`config.mk`:
```
export PLATFORM = asap7
export DESIGN_NAME = mem_wb_stage
export DESIGN_NICKNAME = d
export VERILOG_FILES = /design/src/rtl/mem_wb_pkg.sv /design/src/rtl/mem_wb_skid.sv /design/src/rtl/mem_wb_stage.sv
export SDC_FILE = /design/constraint.sdc
export NUM_CORES = 1
export LEC_CHECK = 0
export BUFFER_PORTS_ARGS = -buffer_cell BUFx2_ASAP7_75t_R
export CELL_PAD_IN_SITES_DETAIL_PLACEMENT = 0
export CELL_PAD_IN_SITES_GLOBAL_PLACEMENT = 1
export CORE_ASPECT_RATIO = 1.4
export CORE_MARGIN = 2
export CORE_UTILIZATION = 40
export CORNER = BC
export DETAILED_ROUTE_END_ITERATION = 10
export GPL_ROUTABILITY_DRIVEN = 0
export GPL_TIMING_DRIVEN = 0
export PLACE_DENSITY = 0.89
export SYNTH_ARGS = -nofsm -noshare
export SYNTH_HDL_FRONTEND = slang
export SYNTH_SLANG_ARGS = --single-unit
```
`constraint.sdc`:
```
# times in ps, capacitances in fF
create_clock -name i_clk -period 355 [get_ports i_clk]
set_clock_uncertainty 5 [all_clocks]
set_input_delay 53.25 -clock i_clk [delete_from_list [all_inputs] [get_ports i_clk]]
set_output_delay 53.25 -clock i_clk [all_outputs]
set_load 1 [all_outputs]
```
`src/rtl/mem_wb_pkg.sv`:
```
// Shared types for the MEM/WB boundary: result/load-size encodings, payload struct,
// skid FSM states and the sub-word load extraction helper.
package mem_wb_pkg;

    localparam int DW_DEF = 32;
    localparam int RW_DEF = 5;

    typedef enum logic [1:0] {
        RES_ALU  = 2'b00,
        RES_LINK = 2'b01,
        RES_LO   = 2'b10,
        RES_HI   = 2'b11
    } ressel_e;

    typedef enum logic [1:0] {
        LD_B = 2'b00,
        LD_H = 2'b01,
        LD_W = 2'b10
    } ldsize_e;

    typedef enum logic [1:0] {
        SK_EMPTY = 2'b00,
        SK_ONE   = 2'b01,
        SK_FULL  = 2'b10
    } skid_st_e;

    typedef struct packed {
        logic [DW_DEF-1:0] alures;
        logic [DW_DEF-1:0] memout;
        logic [RW_DEF-1:0] regdst;
        logic [RW_DEF-1:0] rt;
        logic              memtoreg;
        logic              memread;
        logic              regwrite;
    } mem_wb_pl_t;

    // Encoding 2'b11 is unused and treated like a full word.
    function automatic logic [DW_DEF-1:0] ld_extract(
        input logic [DW_DEF-1:0] w,
        input logic [1:0]        sz,
        input logic              sgn,
        input logic [1:0]        lsb
    );
        logic [DW_DEF-1:0] sh;
        logic [7:0]        b;
        logic [15:0]       h;
        sh = '0;
        b  = '0;
        h  = '0;
        case (ldsize_e'(sz))
            LD_B: begin
                sh = w >> (8 * lsb);
                b  = sh[7:0];
                return {{(DW_DEF-8){sgn & b[7]}}, b};
            end
            LD_H: begin
                sh = w >> (16 * lsb[1]);
                h  = sh[15:0];
                return {{(DW_DEF-16){sgn & h[15]}}, h};
            end
            default: return w;
        endcase
    endfunction

endpackage

```
`src/rtl/mem_wb_skid.sv`:
```
// Generic 2-entry skid buffer: main slot drives the outputs, skid slot absorbs the
// one extra beat accepted while downstream stalls. Ready is registered.
module mem_wb_skid
    import mem_wb_pkg::*;
#(
    parameter int PW = 8
) (
    input  logic          i_clk,
    input  logic          i_nrst,
    input  logic          i_flush,
    input  logic          i_valid,
    output logic          o_ready,
    input  logic [PW-1:0] i_data,
    output logic          o_valid,
    input  logic          i_ready,
    output logic [PW-1:0] o_data
);

    skid_st_e      state_q, state_d;
    logic [PW-1:0] main_q, main_d;
    logic [PW-1:0] skid_q, skid_d;
    logic          rdy_q;
    logic          accept, pop;

    assign o_valid = (state_q != SK_EMPTY);
    assign o_ready = rdy_q;
    assign o_data  = main_q;
    assign accept  = i_valid & rdy_q & ~i_flush;
    assign pop     = o_valid & i_ready;

    always_comb begin
        state_d = state_q;
        main_d  = main_q;
        skid_d  = skid_q;
        case (state_q)
            SK_EMPTY: if (accept) begin
                state_d = SK_ONE;
                main_d  = i_data;
            end
            SK_ONE: begin
                if (accept && pop) begin
                    main_d = i_data;
                end else if (accept) begin
                    state_d = SK_FULL;
                    skid_d  = i_data;
                end else if (pop) begin
                    state_d = SK_EMPTY;
                end
            end
            SK_FULL: if (pop) begin
                state_d = SK_ONE;
                main_d  = skid_q;
            end
            default: state_d = SK_EMPTY;
        endcase
        if (i_flush) state_d = SK_EMPTY;
    end

    always_ff @(posedge i_clk or negedge i_nrst) begin
        if (!i_nrst) begin
            state_q <= SK_EMPTY;
            main_q  <= '0;
            skid_q  <= '0;
            rdy_q   <= 1'b1;
        end else begin
            state_q <= state_d;
            main_q  <= main_d;
            skid_q  <= skid_d;
            rdy_q   <= (state_d != SK_FULL);
        end
    end

endmodule

```
`src/rtl/mem_wb_stage.sv`:
```
// MEM/WB pipeline boundary: result select, skid-buffered handshake, gated write/forward.
// Optional load extraction when MEM_WB_LOADEXT_EN is defined.
module mem_wb_stage
    import mem_wb_pkg::*;
#(
    parameter int DW      = DW_DEF,
    parameter int RW      = RW_DEF,
    parameter int PC_STEP = 4
) (
    input  logic          i_clk,
    input  logic          i_nrst,
    input  logic          i_valid,
    output logic          o_ready,
    input  logic          i_flush,
    input  logic [DW-1:0] i_data_pc4,
    input  logic [DW-1:0] i_data_alures,
    input  logic [DW-1:0] i_data_memout,
    input  logic [DW-1:0] i_data_hi,
    input  logic [DW-1:0] i_data_lo,
    input  logic [1:0]    i_con_ressel,
    input  logic          i_con_memtoreg,
    input  logic          i_con_regwrite,
    input  logic          i_con_memread,
    input  logic [RW-1:0] i_addr_regdst,
    input  logic [RW-1:0] i_addr_rt,
    input  logic [1:0]    i_con_ldsize,
    input  logic          i_con_ldsigned,
    input  logic [1:0]    i_addr_lsb,
    output logic          o_valid,
    input  logic          i_ready,
    output logic [DW-1:0] o_data_alures,
    output logic [DW-1:0] o_data_memout,
    output logic [RW-1:0] o_addr_regdst,
    output logic [RW-1:0] o_addr_rt,
    output logic          o_con_memtoreg,
    output logic          o_con_memread,
    output logic          o_con_regwrite,
    output logic          o_fw_en,
    output logic [DW-1:0] o_fw_data
);

    localparam int PW = $bits(mem_wb_pl_t);

    mem_wb_pl_t    pl_in, pl_out;
    logic [DW-1:0] res, mem_x;

    always_comb begin
        case (ressel_e'(i_con_ressel))
            RES_ALU:  res = i_data_alures;
            RES_LINK: res = i_data_pc4 + DW'(PC_STEP);
            RES_LO:   res = i_data_lo;
            default:  res = i_data_hi;
        endcase
    end

`ifdef MEM_WB_LOADEXT_EN
    assign mem_x = i_con_memread
                 ? DW'(ld_extract(DW_DEF'(i_data_memout), i_con_ldsize, i_con_ldsigned, i_addr_lsb))
                 : i_data_memout;
`else
    logic unused_ldext;
    assign unused_ldext = ^{i_con_ldsize, i_con_ldsigned, i_addr_lsb};
    assign mem_x = i_data_memout;
`endif

    always_comb begin
        pl_in          = '0;
        pl_in.alures   = DW_DEF'(res);
        pl_in.memout   = DW_DEF'(mem_x);
        pl_in.regdst   = RW_DEF'(i_addr_regdst);
        pl_in.rt       = RW_DEF'(i_addr_rt);
        pl_in.memtoreg = i_con_memtoreg;
        pl_in.memread  = i_con_memread;
        pl_in.regwrite = i_con_regwrite;
    end

    mem_wb_skid #(.PW(PW)) u_skid (
        .i_clk   (i_clk),
        .i_nrst  (i_nrst),
        .i_flush (i_flush),
        .i_valid (i_valid),
        .o_ready (o_ready),
        .i_data  (pl_in),
        .o_valid (o_valid),
        .i_ready (i_ready),
        .o_data  (pl_out)
    );

    // Payload may be stale after a flush; only the valid-gated controls matter then.
    assign o_data_alures  = DW'(pl_out.alures);
    assign o_data_memout  = DW'(pl_out.memout);
    assign o_addr_regdst  = RW'(pl_out.regdst);
    assign o_addr_rt      = RW'(pl_out.rt);
    assign o_con_memtoreg = pl_out.memtoreg;
    assign o_con_memread  = pl_out.memread;
    assign o_con_regwrite = pl_out.regwrite & o_valid;
    assign o_fw_en        = o_valid & pl_out.regwrite & (|pl_out.regdst);
    assign o_fw_data      = pl_out.memtoreg ? o_data_memout : o_data_alures;

endmodule

```
==> results of run 1 <==
## Yosys cell counts
master | number | area, um2
AND4x2 | 2 | 0.233
BUFx6f | 5 | 0.729
BUFx3 | 10 | 0.875
OAI22x1 | 6 | 0.875
AOI221x1 | 4 | 0.816
OR3x1 | 5 | 0.437
AO221x1 | 4 | 0.583
OA211x2 | 76 | 8.86
INVx1 | 99 | 4.33
NOR2x1 | 52 | 4.55
DFFASRHQNx1 | 157 | 59.5
AND5x2 | 2 | 0.583
NAND2x1 | 128 | 11.2
XNOR2x1 | 1 | 0.175
AO222x2 | 12 | 2.10
AO211x2 | 1 | 0.233
AOI22x1 | 5 | 0.729
INVx2 | 2 | 0.117
AND5x1 | 8 | 0.933
AO221x2 | 2 | 0.321
AND4x1 | 16 | 1.63
OA21x2 | 69 | 7.04
AND3x2 | 2 | 0.204
NAND3x1 | 2 | 0.321
AND3x1 | 25 | 2.19
XNOR2x2 | 10 | 1.60
AND2x2 | 39 | 3.41
TIEHIx1 | 1 | 0.0437
AO21x1 | 103 | 9.01
XOR2x1 | 7 | 1.22
OA22x2 | 2 | 0.292
BUFx2 | 131 | 9.55
AO22x1 | 7 | 0.919
AOI211x1 | 6 | 1.05
AOI21x1 | 55 | 6.42
OR4x1 | 2 | 0.204
XOR2x2 | 7 | 1.12
OR2x2 | 8 | 0.700
AND3x4 | 1 | 0.204
## cell type report
cell class,count,area [um2]
clock inverter,2,0.160
multi-input combinational,669,70.2
tie,157,6.87
sequential,157,59.5
fill,1944,169
timing repair buffer,293,21.9
tap,164,4.78
inverter,101,4.45
buffer,146,11.2
clock buffer,28,7.42
## power by group
group / internal [uW] / total, uW / switching [uW]
combinational: 495 / 885 / 390
sequential: 855 / 996 / 141
clock: 592 / 876 / 284
total: 1940 / 2760 / 815
## through the flow
step           hold WS, ps  worst slack (ps)  total power [uW]  std cells  area [um2]
4_1_cts             0.0881              75.8              2770       1717         186
2_1_floorplan         22.5               139              1600       1230         152
6_report              2.21              77.4              2760       1717         186
3_3_place_gp          32.6              16.7              1890       1684         178
3_5_place_dp          34.4               102              1890       1686         179
5_1_grt              0.466              67.8              2840       1717         186
## kinds of logic (layout without fill, tap and decap cells)
family / after synthesis / in the layout / share of synthesized area (%)
and+or+nand+nor: 292 / 292 / 18.4
other: 1 / 157 / 0.0301
buffers and inverters: 247 / 570 / 10.7
AOI/OAI and AO/OA: 352 / 352 / 27.0
xor gates and xnor gates: 25 / 25 / 2.84
DFF: 157 / 157 / 41.0
## flip-flops by register name (all words and copies together) (netlist names)
name	count
u_skid.o_data	77
u_skid.o_ready	1
u_skid.state_q	2
u_skid.skid_q	77
## per-layer routing
layer / vias up / part of all wire (%)
M3: 832 / 47
M4: 155 / 13
M6: 0 / 0
M2: 6528 / 34
M7: - / 0
M5: 0 / 5.8
M1: 4368 / -
## final timing paths
kind | start | to | slack (ps) | cells after the start
setup / recovery | u_skid.o_data[2]$_DFFE_PN0P_ | o_fw_data[17] | 77 | 5
hold / removal | i_addr_regdst[0] | u_skid.skid_q[8]$_DFFE_PN0P_ | 2 | 2
setup reg to reg | u_skid.state_q[0]$_DFF_PN0_ | u_skid.o_data[11]$_DFFE_PN0P_ | 123 | 7
hold reg to reg | u_skid.o_data[29]$_DFFE_PN0P_ | u_skid.o_data[29]$_DFFE_PN0P_ | 34 | 1
max in group asynchronous | i_nrst | u_skid.o_ready$_DFF_PN1_ | 234 | 3
min in group asynchronous | i_nrst | u_skid.o_data[1]$_DFFE_PN0P_ | 10 | 2
## critical path: cells and delay by family, from the launching register on
kind,cells,cell delay (ps)
buffers and inverters,3,77
flip-flops,1,44
AND/OR/NAND/NOR,1,19
AO/OA/AOI/OAI,1,18
==> run summary, run 1 <==
total track usage - 9.52%
Resized Gates After CTS - 0
Skew-Pair Late Insertion Delay - 59 ps
Distinct cells, synth - 39
IO Pins - 297
critical path arrival - 219 ps
Die H - 26.6 um
Crit path largest cell delay - 44 ps
CTS tree - built
global-route wire length before repair - 6.37 mm
Clock Path Buffers - 2
Syn. warnings - 1
most frequent cells in the layout - BUFx2, DFFASRHQNx1, TIEHIx1
DR iter-0 viols - 282
Post-Syn Instances - 1,074
DRC - 0
Tmin final - 278 ps
critical path required time - 297 ps
Core Region - 355 um2
critical path class - flop to output port
ant diodes - 0
fraction of layout cells with a size suffix above 1 - 45.3%
Detailed Place HPWL - 3.60 mm
fmax - 3600 MHz
M2 usage - 19.0%
Util after Layout - 52.5%
die area - 534 um2
Leakage - 0.0989 uW
Setup Buffers After CTS - 0
final setup fails - 0
total negative setup slack - 0 ps
Post-layout nets - 1,727
FP Rows - 82
total congestion overflow - 0
final worst path period share - 78.2%
Synth Cell Area - 145 um2
Mapped Avg Cell Area - 0.135 um2
CTS H-tree depth - 4
via count - 11,900
WL M4 - 558 um
M4 Usage GRT - 4.59%
Slew @ Worst Pin - 164 ps
GRT busiest layer - M3
Root Driver - BUFx8
CP dominant cell by count - BUFx2
sequential fraction of the synthesis area - 41.0%
M3 wire len - 2.05 mm
Initial Util - 40.9%
CP Cell Sequence - BUFx2, BUFx2, NAND2x1, OA21x2, BUFx2
final wirelength - 4.32 mm
CP max stage cell - DFFASRHQNx1
HP Class - primary input to flop
die width - 20.1 um
max cap viols - 0
Slew HR - 48.6%
Max Slew Vio Count - 0
Worst Path Max Fanout - 10
Hold Buf Count CTS - 1
via/cell ratio - 6.92
RSZ-0062 raised after global routing - no
Peak VDD IR - 8.60 mV
CP startpoint kind - flop
CTS Buf Count - 17
largest net degree at the start of global routing - 56
Power Density - 14,800 nW/um2
post-synthesis to final-layout area growth - 28.3%
Final Hold Viols - 0
status - finished, final reports clean
CP endpoint kind - output port
M3 Usage GRT - 19.1%
M2 WL - 1.46 mm
Clock transition at path regs - 10 ps
commonest non-fill, non-tap cell in the layout - BUFx2
DR WL/cell - 2.52 um
Final ANT Viol Nets - 0
Yosys reg bits - 157
CTS Sinks - 157
vias in the first global route - 10,900
port buffer count - 290
drt pass-1 iters - 4
Note: power is estimated with default switching activity, not from simulation.
==> run 2: changes to the inputs <==
clock period = 280 ps   (was 355 ps; I/O delays follow)
==> run summary, run 2 (synthesis results as in run 1) <==
switch share - 29.6% (+0.042 points)
Leakage - 0.101 uW (+2.1%)
CTS Sinks - 157 (unchanged)
Sw Pwr - 1040 uW (+28%)
critical path arrival - 219 ps (about the same)
IO Pins - 297 (unchanged)
DR iter-0 viols - 284 (+0.71%)
Clock power frac - 31.6% (-0.2 points)
CP delay by family, top - buffers and inverters
vias in the first global route - 11,100 (+2.2%)
Util after Layout - 53.5% (+0.99 points)
Die H - 26.6 um (unchanged)
Clock transition at path regs - 11 ps (about the same)
fraction of layout cells with a size suffix above 1 - 47.0% (+1.6 points)
Worst Path Max Fanout - 10 (unchanged)
final setup fails - 0 (unchanged)
total track usage - 9.60% (+0.076 points)
final wirelength - 4.35 mm (+0.69%)
total congestion overflow - 0 (unchanged)
drt pass-1 iters - 4 (unchanged)
via count - 12,100 (+1.6%)
Final ANT Viol Nets - 0 (unchanged)
Peak VDD IR - 10.9 mV (+27%)
CTS tree - built
worst setup path endpoint - o_fw_data[19]
via/cell ratio - 6.84 (-1.2%)
port buffer count - 290 (unchanged)
Post-layout nets - 1,775 (+2.8%)
PnR Total Power - 3510 uW (+27%)
CTS H-tree depth - 4 (unchanged)
die area - 534 um2 (unchanged)
final worst path period share - 94.9%
RSZ-0062 raised after global routing - no
Reg power frac - 35.9% (-0.2 points)
Reg-to-Reg End - u_skid.o_data[17]$_DFFE_PN0P_
RR Startpoint - u_skid.state_q[0]$_DFF_PN0_
ant diodes - 0 (unchanged)
HP Class - primary input to asynchronous set/reset pin
# fillers - 1,933 (-0.57%)
Slew HR - 50.7% (+2.1 points)
CP Depth - 5 (unchanged)
Slew @ Worst Pin - 158 ps (-6.70 ps)
max cap viols - 0 (unchanged)
Initial Util - 40.9% (unchanged)
DR WL/cell - 2.46 um (-2.0%)
Final Hold Viols - 0 (unchanged)
most frequent cells in the layout - BUFx2, DFFASRHQNx1, TIEHIx1
reg2reg path depth - 7 (unchanged)
Max Slew Vio Count - 0 (unchanged)
Root Driver - BUFx8
CP max stage cell - DFFASRHQNx1
Gate power share - 32.4% (+0.3 points)
CTS Buf Count - 17 (unchanged)
CP Cell Sequence - BUFx2, BUFx2, NAND2x1, OA21x2, BUFx2
worst path bufs/invs - 3 (unchanged)
CP startpoint kind - flop
DRC - 0 (unchanged)
CP endpoint kind - output port
die width - 20.1 um (unchanged)
Setup Buffers After CTS - 0 (unchanged)
Power Density - 18,500 nW/um2 (+25%)
post-synthesis to final-layout area growth - 30.7%
global-route wire length before repair - 6.46 mm (+1.4%)
commonest non-fill, non-tap cell in the layout - BUFx2
total internal power - 2470 uW (+27%)
CP dominant cell by count - BUFx2
Tmin final - 266 ps
Core Region - 355 um2 (unchanged)
largest net degree at the start of global routing - 56 (unchanged)
fmax - 3760 MHz
Skew-Pair Late Insertion Delay - 60 ps (about the same)
status - finished, final reports clean
Clock Path Buffers - 2 (unchanged)
reg2reg setup slack - 47 ps (-76 ps)
Detailed Place HPWL - 3.60 mm (unchanged)
Crit path largest cell delay - 44 ps (about the same)
FP Rows - 82 (unchanged)
critical path required time - 233 ps (-64 ps)
CP startpoint - u_skid.o_data[2]$_DFFE_PN0P_
critical path class - flop to output port
run 2: cell type report:
| class | instances | area [um2] | area share, % |
|---|---|---|---|
| clock inverter | 2 | 0.160 | 0.0845 |
| sequential | 157 | 59.5 | 31.3 |
| inverter | 101 | 4.45 | 2.34 |
| tap | 164 | 4.78 | 2.52 |
| timing repair buffer | 341 | 25.4 | 13.4 |
| tie | 157 | 6.87 | 3.62 |
| multi-input combinational | 669 | 70.2 | 37.0 |
| clock buffer | 28 | 7.42 | 3.91 |
| buffer | 146 | 11.2 | 5.87 |
run 2: worst reg2reg max path: cells and delay by family (launching register included):
kind / cells / stage delay (ps)
and+or+nand+nor: 2 / 49
AOI/OAI and AO/OA: 2 / 35
buffers and inverters: 3 / 76
DFF: 1 / 53
run 2: layer usage:
metal	up-vias	wire length, um	GRT usage [%]
M2	6573	1460	19.1
M3	879	2130	19.8
M5	0	201	3.43
M1	4464	-	-
M7	-	0	0
M4	158	559	4.52
M6	0	0	0
run 2: stage by stage:
stage	cells	setup WS [ps]	TNS (ps)	hold WS [ps]	instance area, um2
after floorplan	1230	73.4	0	11.2	152
after global placement	1684	-47.1	-47.1	32.6	178
after detailed placement	1686	37.8	0	34.4	179
after CTS	1765	12.0	0	1.25	190
after global routing	1765	4.03	0	2.17	190
final	1765	14.3	0	1.24	190
run 2: how the worst min path moves through the flow:
stage / end / slack (ps) / cells past startpoint
CTS: u_skid.skid_q[1]$_DFFE_PN0P_ / 1 / 2
detailed placement: u_skid.o_data[33]$_DFFE_PN0P_ / 34 / 1
global placement: u_skid.skid_q[75]$_DFFE_PN0P_ / 33 / 1
finish: u_skid.skid_q[1]$_DFFE_PN0P_ / 1 / 2
global route: u_skid.skid_q[11]$_DFFE_PN0P_ / 2 / 3
floorplan: u_skid.o_ready$_DFF_PN1_ / 11 / 0
run 2: repair_timing:
action	CTS	global route
endpoints found under the hold margin	58	0
gates resized for setup	0	0
hold buffers	49	0
run 2: power groups by stage:
stage	logic (uW)	clock network, uW	registers (uW)
after floorplan	777	0	1250
after global placement	1110	0	1280
after detailed placement	1130	0	1280
after CTS	1150	1120	1260
after global routing	1200	1150	1270
final	1140	1110	1260
==> run 3: changes to the inputs <==
RECOVER_POWER = 100   (was unset)
clock period = 323 ps   (was 280 ps; I/O delays follow)
==> run summary, run 3 (synthesis results as in run 1) <==
CTS tree - built
die area - 534 um2 (unchanged)
CP max stage cell - DFFASRHQNx1
Detailed Place HPWL - 3.60 mm (unchanged)
CTS Buf Count - 17 (unchanged)
final wirelength - 4.34 mm (-0.14%)
Sw Pwr - 899 uW (-14%)
CP endpoint kind - output port
Root Driver - BUFx8
CP startpoint - u_skid.o_data[2]$_DFFE_PN0P_
total track usage - 9.59% (-0.013 points)
Clock transition at path regs - 10 ps (about the same)
Power Density - 16,100 nW/um2 (-13%)
Slew @ Worst Pin - 210 ps (+52.5 ps)
max cap viols - 0 (unchanged)
critical path arrival - 218 ps (about the same)
Setup Buffers After CTS - 0 (unchanged)
Core Region - 355 um2 (unchanged)
Clock power frac - 31.7% (about the same)
Final ANT Viol Nets - 0 (unchanged)
area of placed instances - 179 um2 (unchanged)
total internal power - 2140 uW (-14%)
largest net degree at the start of global routing - 56 (unchanged)
Slew HR - 34.3% (-16 points)
Gate power share - 32.2% (-0.2 points)
Max Slew Vio Count - 0 (unchanged)
CP dominant cell by count - BUFx2
fmax - 3690 MHz
Worst Path Max Fanout - 10 (unchanged)
multi-input gate area in the final layout - 70.2 um2 (unchanged)
port buffer count - 290 (unchanged)
drt pass-1 iters - 4 (unchanged)
final setup fails - 0 (unchanged)
post-route cell area - 189 um2 (-0.61%)
Die H - 26.6 um (unchanged)
global-route wire length before repair - 6.44 mm (-0.28%)
ant diodes - 0 (unchanged)
commonest non-fill, non-tap cell in the layout - BUFx2
Initial Util - 40.9% (unchanged)
FP Rows - 82 (unchanged)
Skew-Pair Late Insertion Delay - 60 ps (about the same)
final worst path period share - 83.9%
Post-layout nets - 1,771 (-0.23%)
WL M4 - 562 um (+0.54%)
Util after Layout - 53.1% (-0.33 points)
fraction of layout cells with a size suffix above 1 - 46.8% (-0.13 points)
Tmin final - 271 ps
most frequent cells in the layout - BUFx2, DFFASRHQNx1, TIEHIx1
Leakage - 0.0996 uW (-1.4%)
switch share - 29.6% (about the same)
Reg power frac - 36.1% (+0.2 points)
critical path required time - 270 ps (+37 ps)
total congestion overflow - 0 (unchanged)
post-synthesis to final-layout area growth - 29.9%
HP Class - primary input to flop
Peak VDD IR - 9.43 mV (-13%)
die width - 20.1 um (unchanged)
CTS Sinks - 157 (unchanged)
# fillers - 1,943 (+0.52%)
via/cell ratio - 6.83 (-0.12%)
register area - 59.5 um2 (unchanged)
DR iter-0 viols - 290 (+2.1%)
worst hold start - i_data_memout[14]
vias in the first global route - 11,100 (-0.37%)
Clock Path Buffers - 2 (unchanged)
RSZ-0062 raised after global routing - no
DRC - 0 (unchanged)
status - finished, final reports clean
CP Cell Sequence - BUFx2, BUFx2, NAND2x1, OA21x2, BUFx2
IO Pins - 297 (unchanged)
DR WL/cell - 2.47 um (about the same)
CP startpoint kind - flop
Final Hold Viols - 0 (unchanged)
M2 WL - 1.46 mm (about the same)
Crit path largest cell delay - 44 ps (about the same)
via count - 12,000 (-0.35%)
CTS H-tree depth - 4 (unchanged)
M3 wire len - 2.12 mm (-0.47%)
critical path class - flop to output port
RR Startpoint - u_skid.state_q[0]$_DFF_PN0_
==> run 3: cell types whose count changed in the layout (fill, tap and decap cells not counted), sizes merged <==
cell,change
BUF,-4
==> run 3: final cells by class <==
class                   count  area share [%]
multi-input cells         669            37.2
plain buffers             146            5.72
repair buffers            337            13.0
well taps                 164            2.53
inverters                 101            2.36
clock inverters             2          0.0850
tie cells                 157            3.64
flip-flops and latches    157            31.5
clock buffers              28            3.93
==> run 3: worst paths after layout <==
kind / end / slack [ps] / depth (start not counted)
max in group asynchronous: u_skid.o_ready$_DFF_PN1_ / 129 / 3
setup / recovery: o_fw_data[19] / 52 / 5
setup reg to reg: u_skid.o_data[23]$_DFFE_PN0P_ / 66 / 7
hold reg to reg: u_skid.o_data[29]$_DFFE_PN0P_ / 34 / 1
min in group asynchronous: u_skid.o_data[1]$_DFFE_PN0P_ / 15 / 2
hold / removal: u_skid.skid_q[27]$_DFFE_PN0P_ / 3 / 2
==> run 3: metal layers <==
layer	share of wire, %	GRT usage (%)	vias to the layer above
M1	-	-	4456
M2	34	19.0	6583
M3	49	19.8	847
M4	13	4.64	146
M7	0	0	-
M5	4.7	3.42	0
M6	0	0	0
==> run 3: what timing repair did <==
item / in CTS / in global routing
hold buffers: 41 / 4
gates resized for setup: 0 / 0
endpoints found under the hold margin: 45 / 4
==> run 3: power by group through the flow <==
stage	logic [uW]	registers, uW	clock network, uW
6_report	979	1100	962
5_1_grt	1030	1110	993
4_1_cts	992	1090	970
3_5_place_dp	977	1110	0
3_3_place_gp	964	1110	0
2_1_floorplan	674	1080	0
==> run 3: worst max-delay path: cells and delay by family, from the launching register on <==
family | cells | cell delay (ps)
and+or+nand+nor | 1 | 17
buffers and inverters | 3 | 78
AOI/OAI and AO/OA | 1 | 18
DFF | 1 | 44
==> run 3: stage by stage <==
stage | instances | setup WS [ps] | hold WS [ps] | TNS (ps) | power, uW
2_1_floorplan | 1230 | 111 | 17.7 | 0 | 1760
3_3_place_gp | 1684 | -10.5 | 32.6 | -10.5 | 2070
3_5_place_dp | 1686 | 74.3 | 34.4 | 0 | 2080
4_1_cts | 1757 | 48.6 | 0.0521 | 0 | 3060
5_1_grt | 1761 | 40.6 | 0.197 | 0 | 3130
6_report | 1761 | 52.0 | 3.17 | 0 | 3040
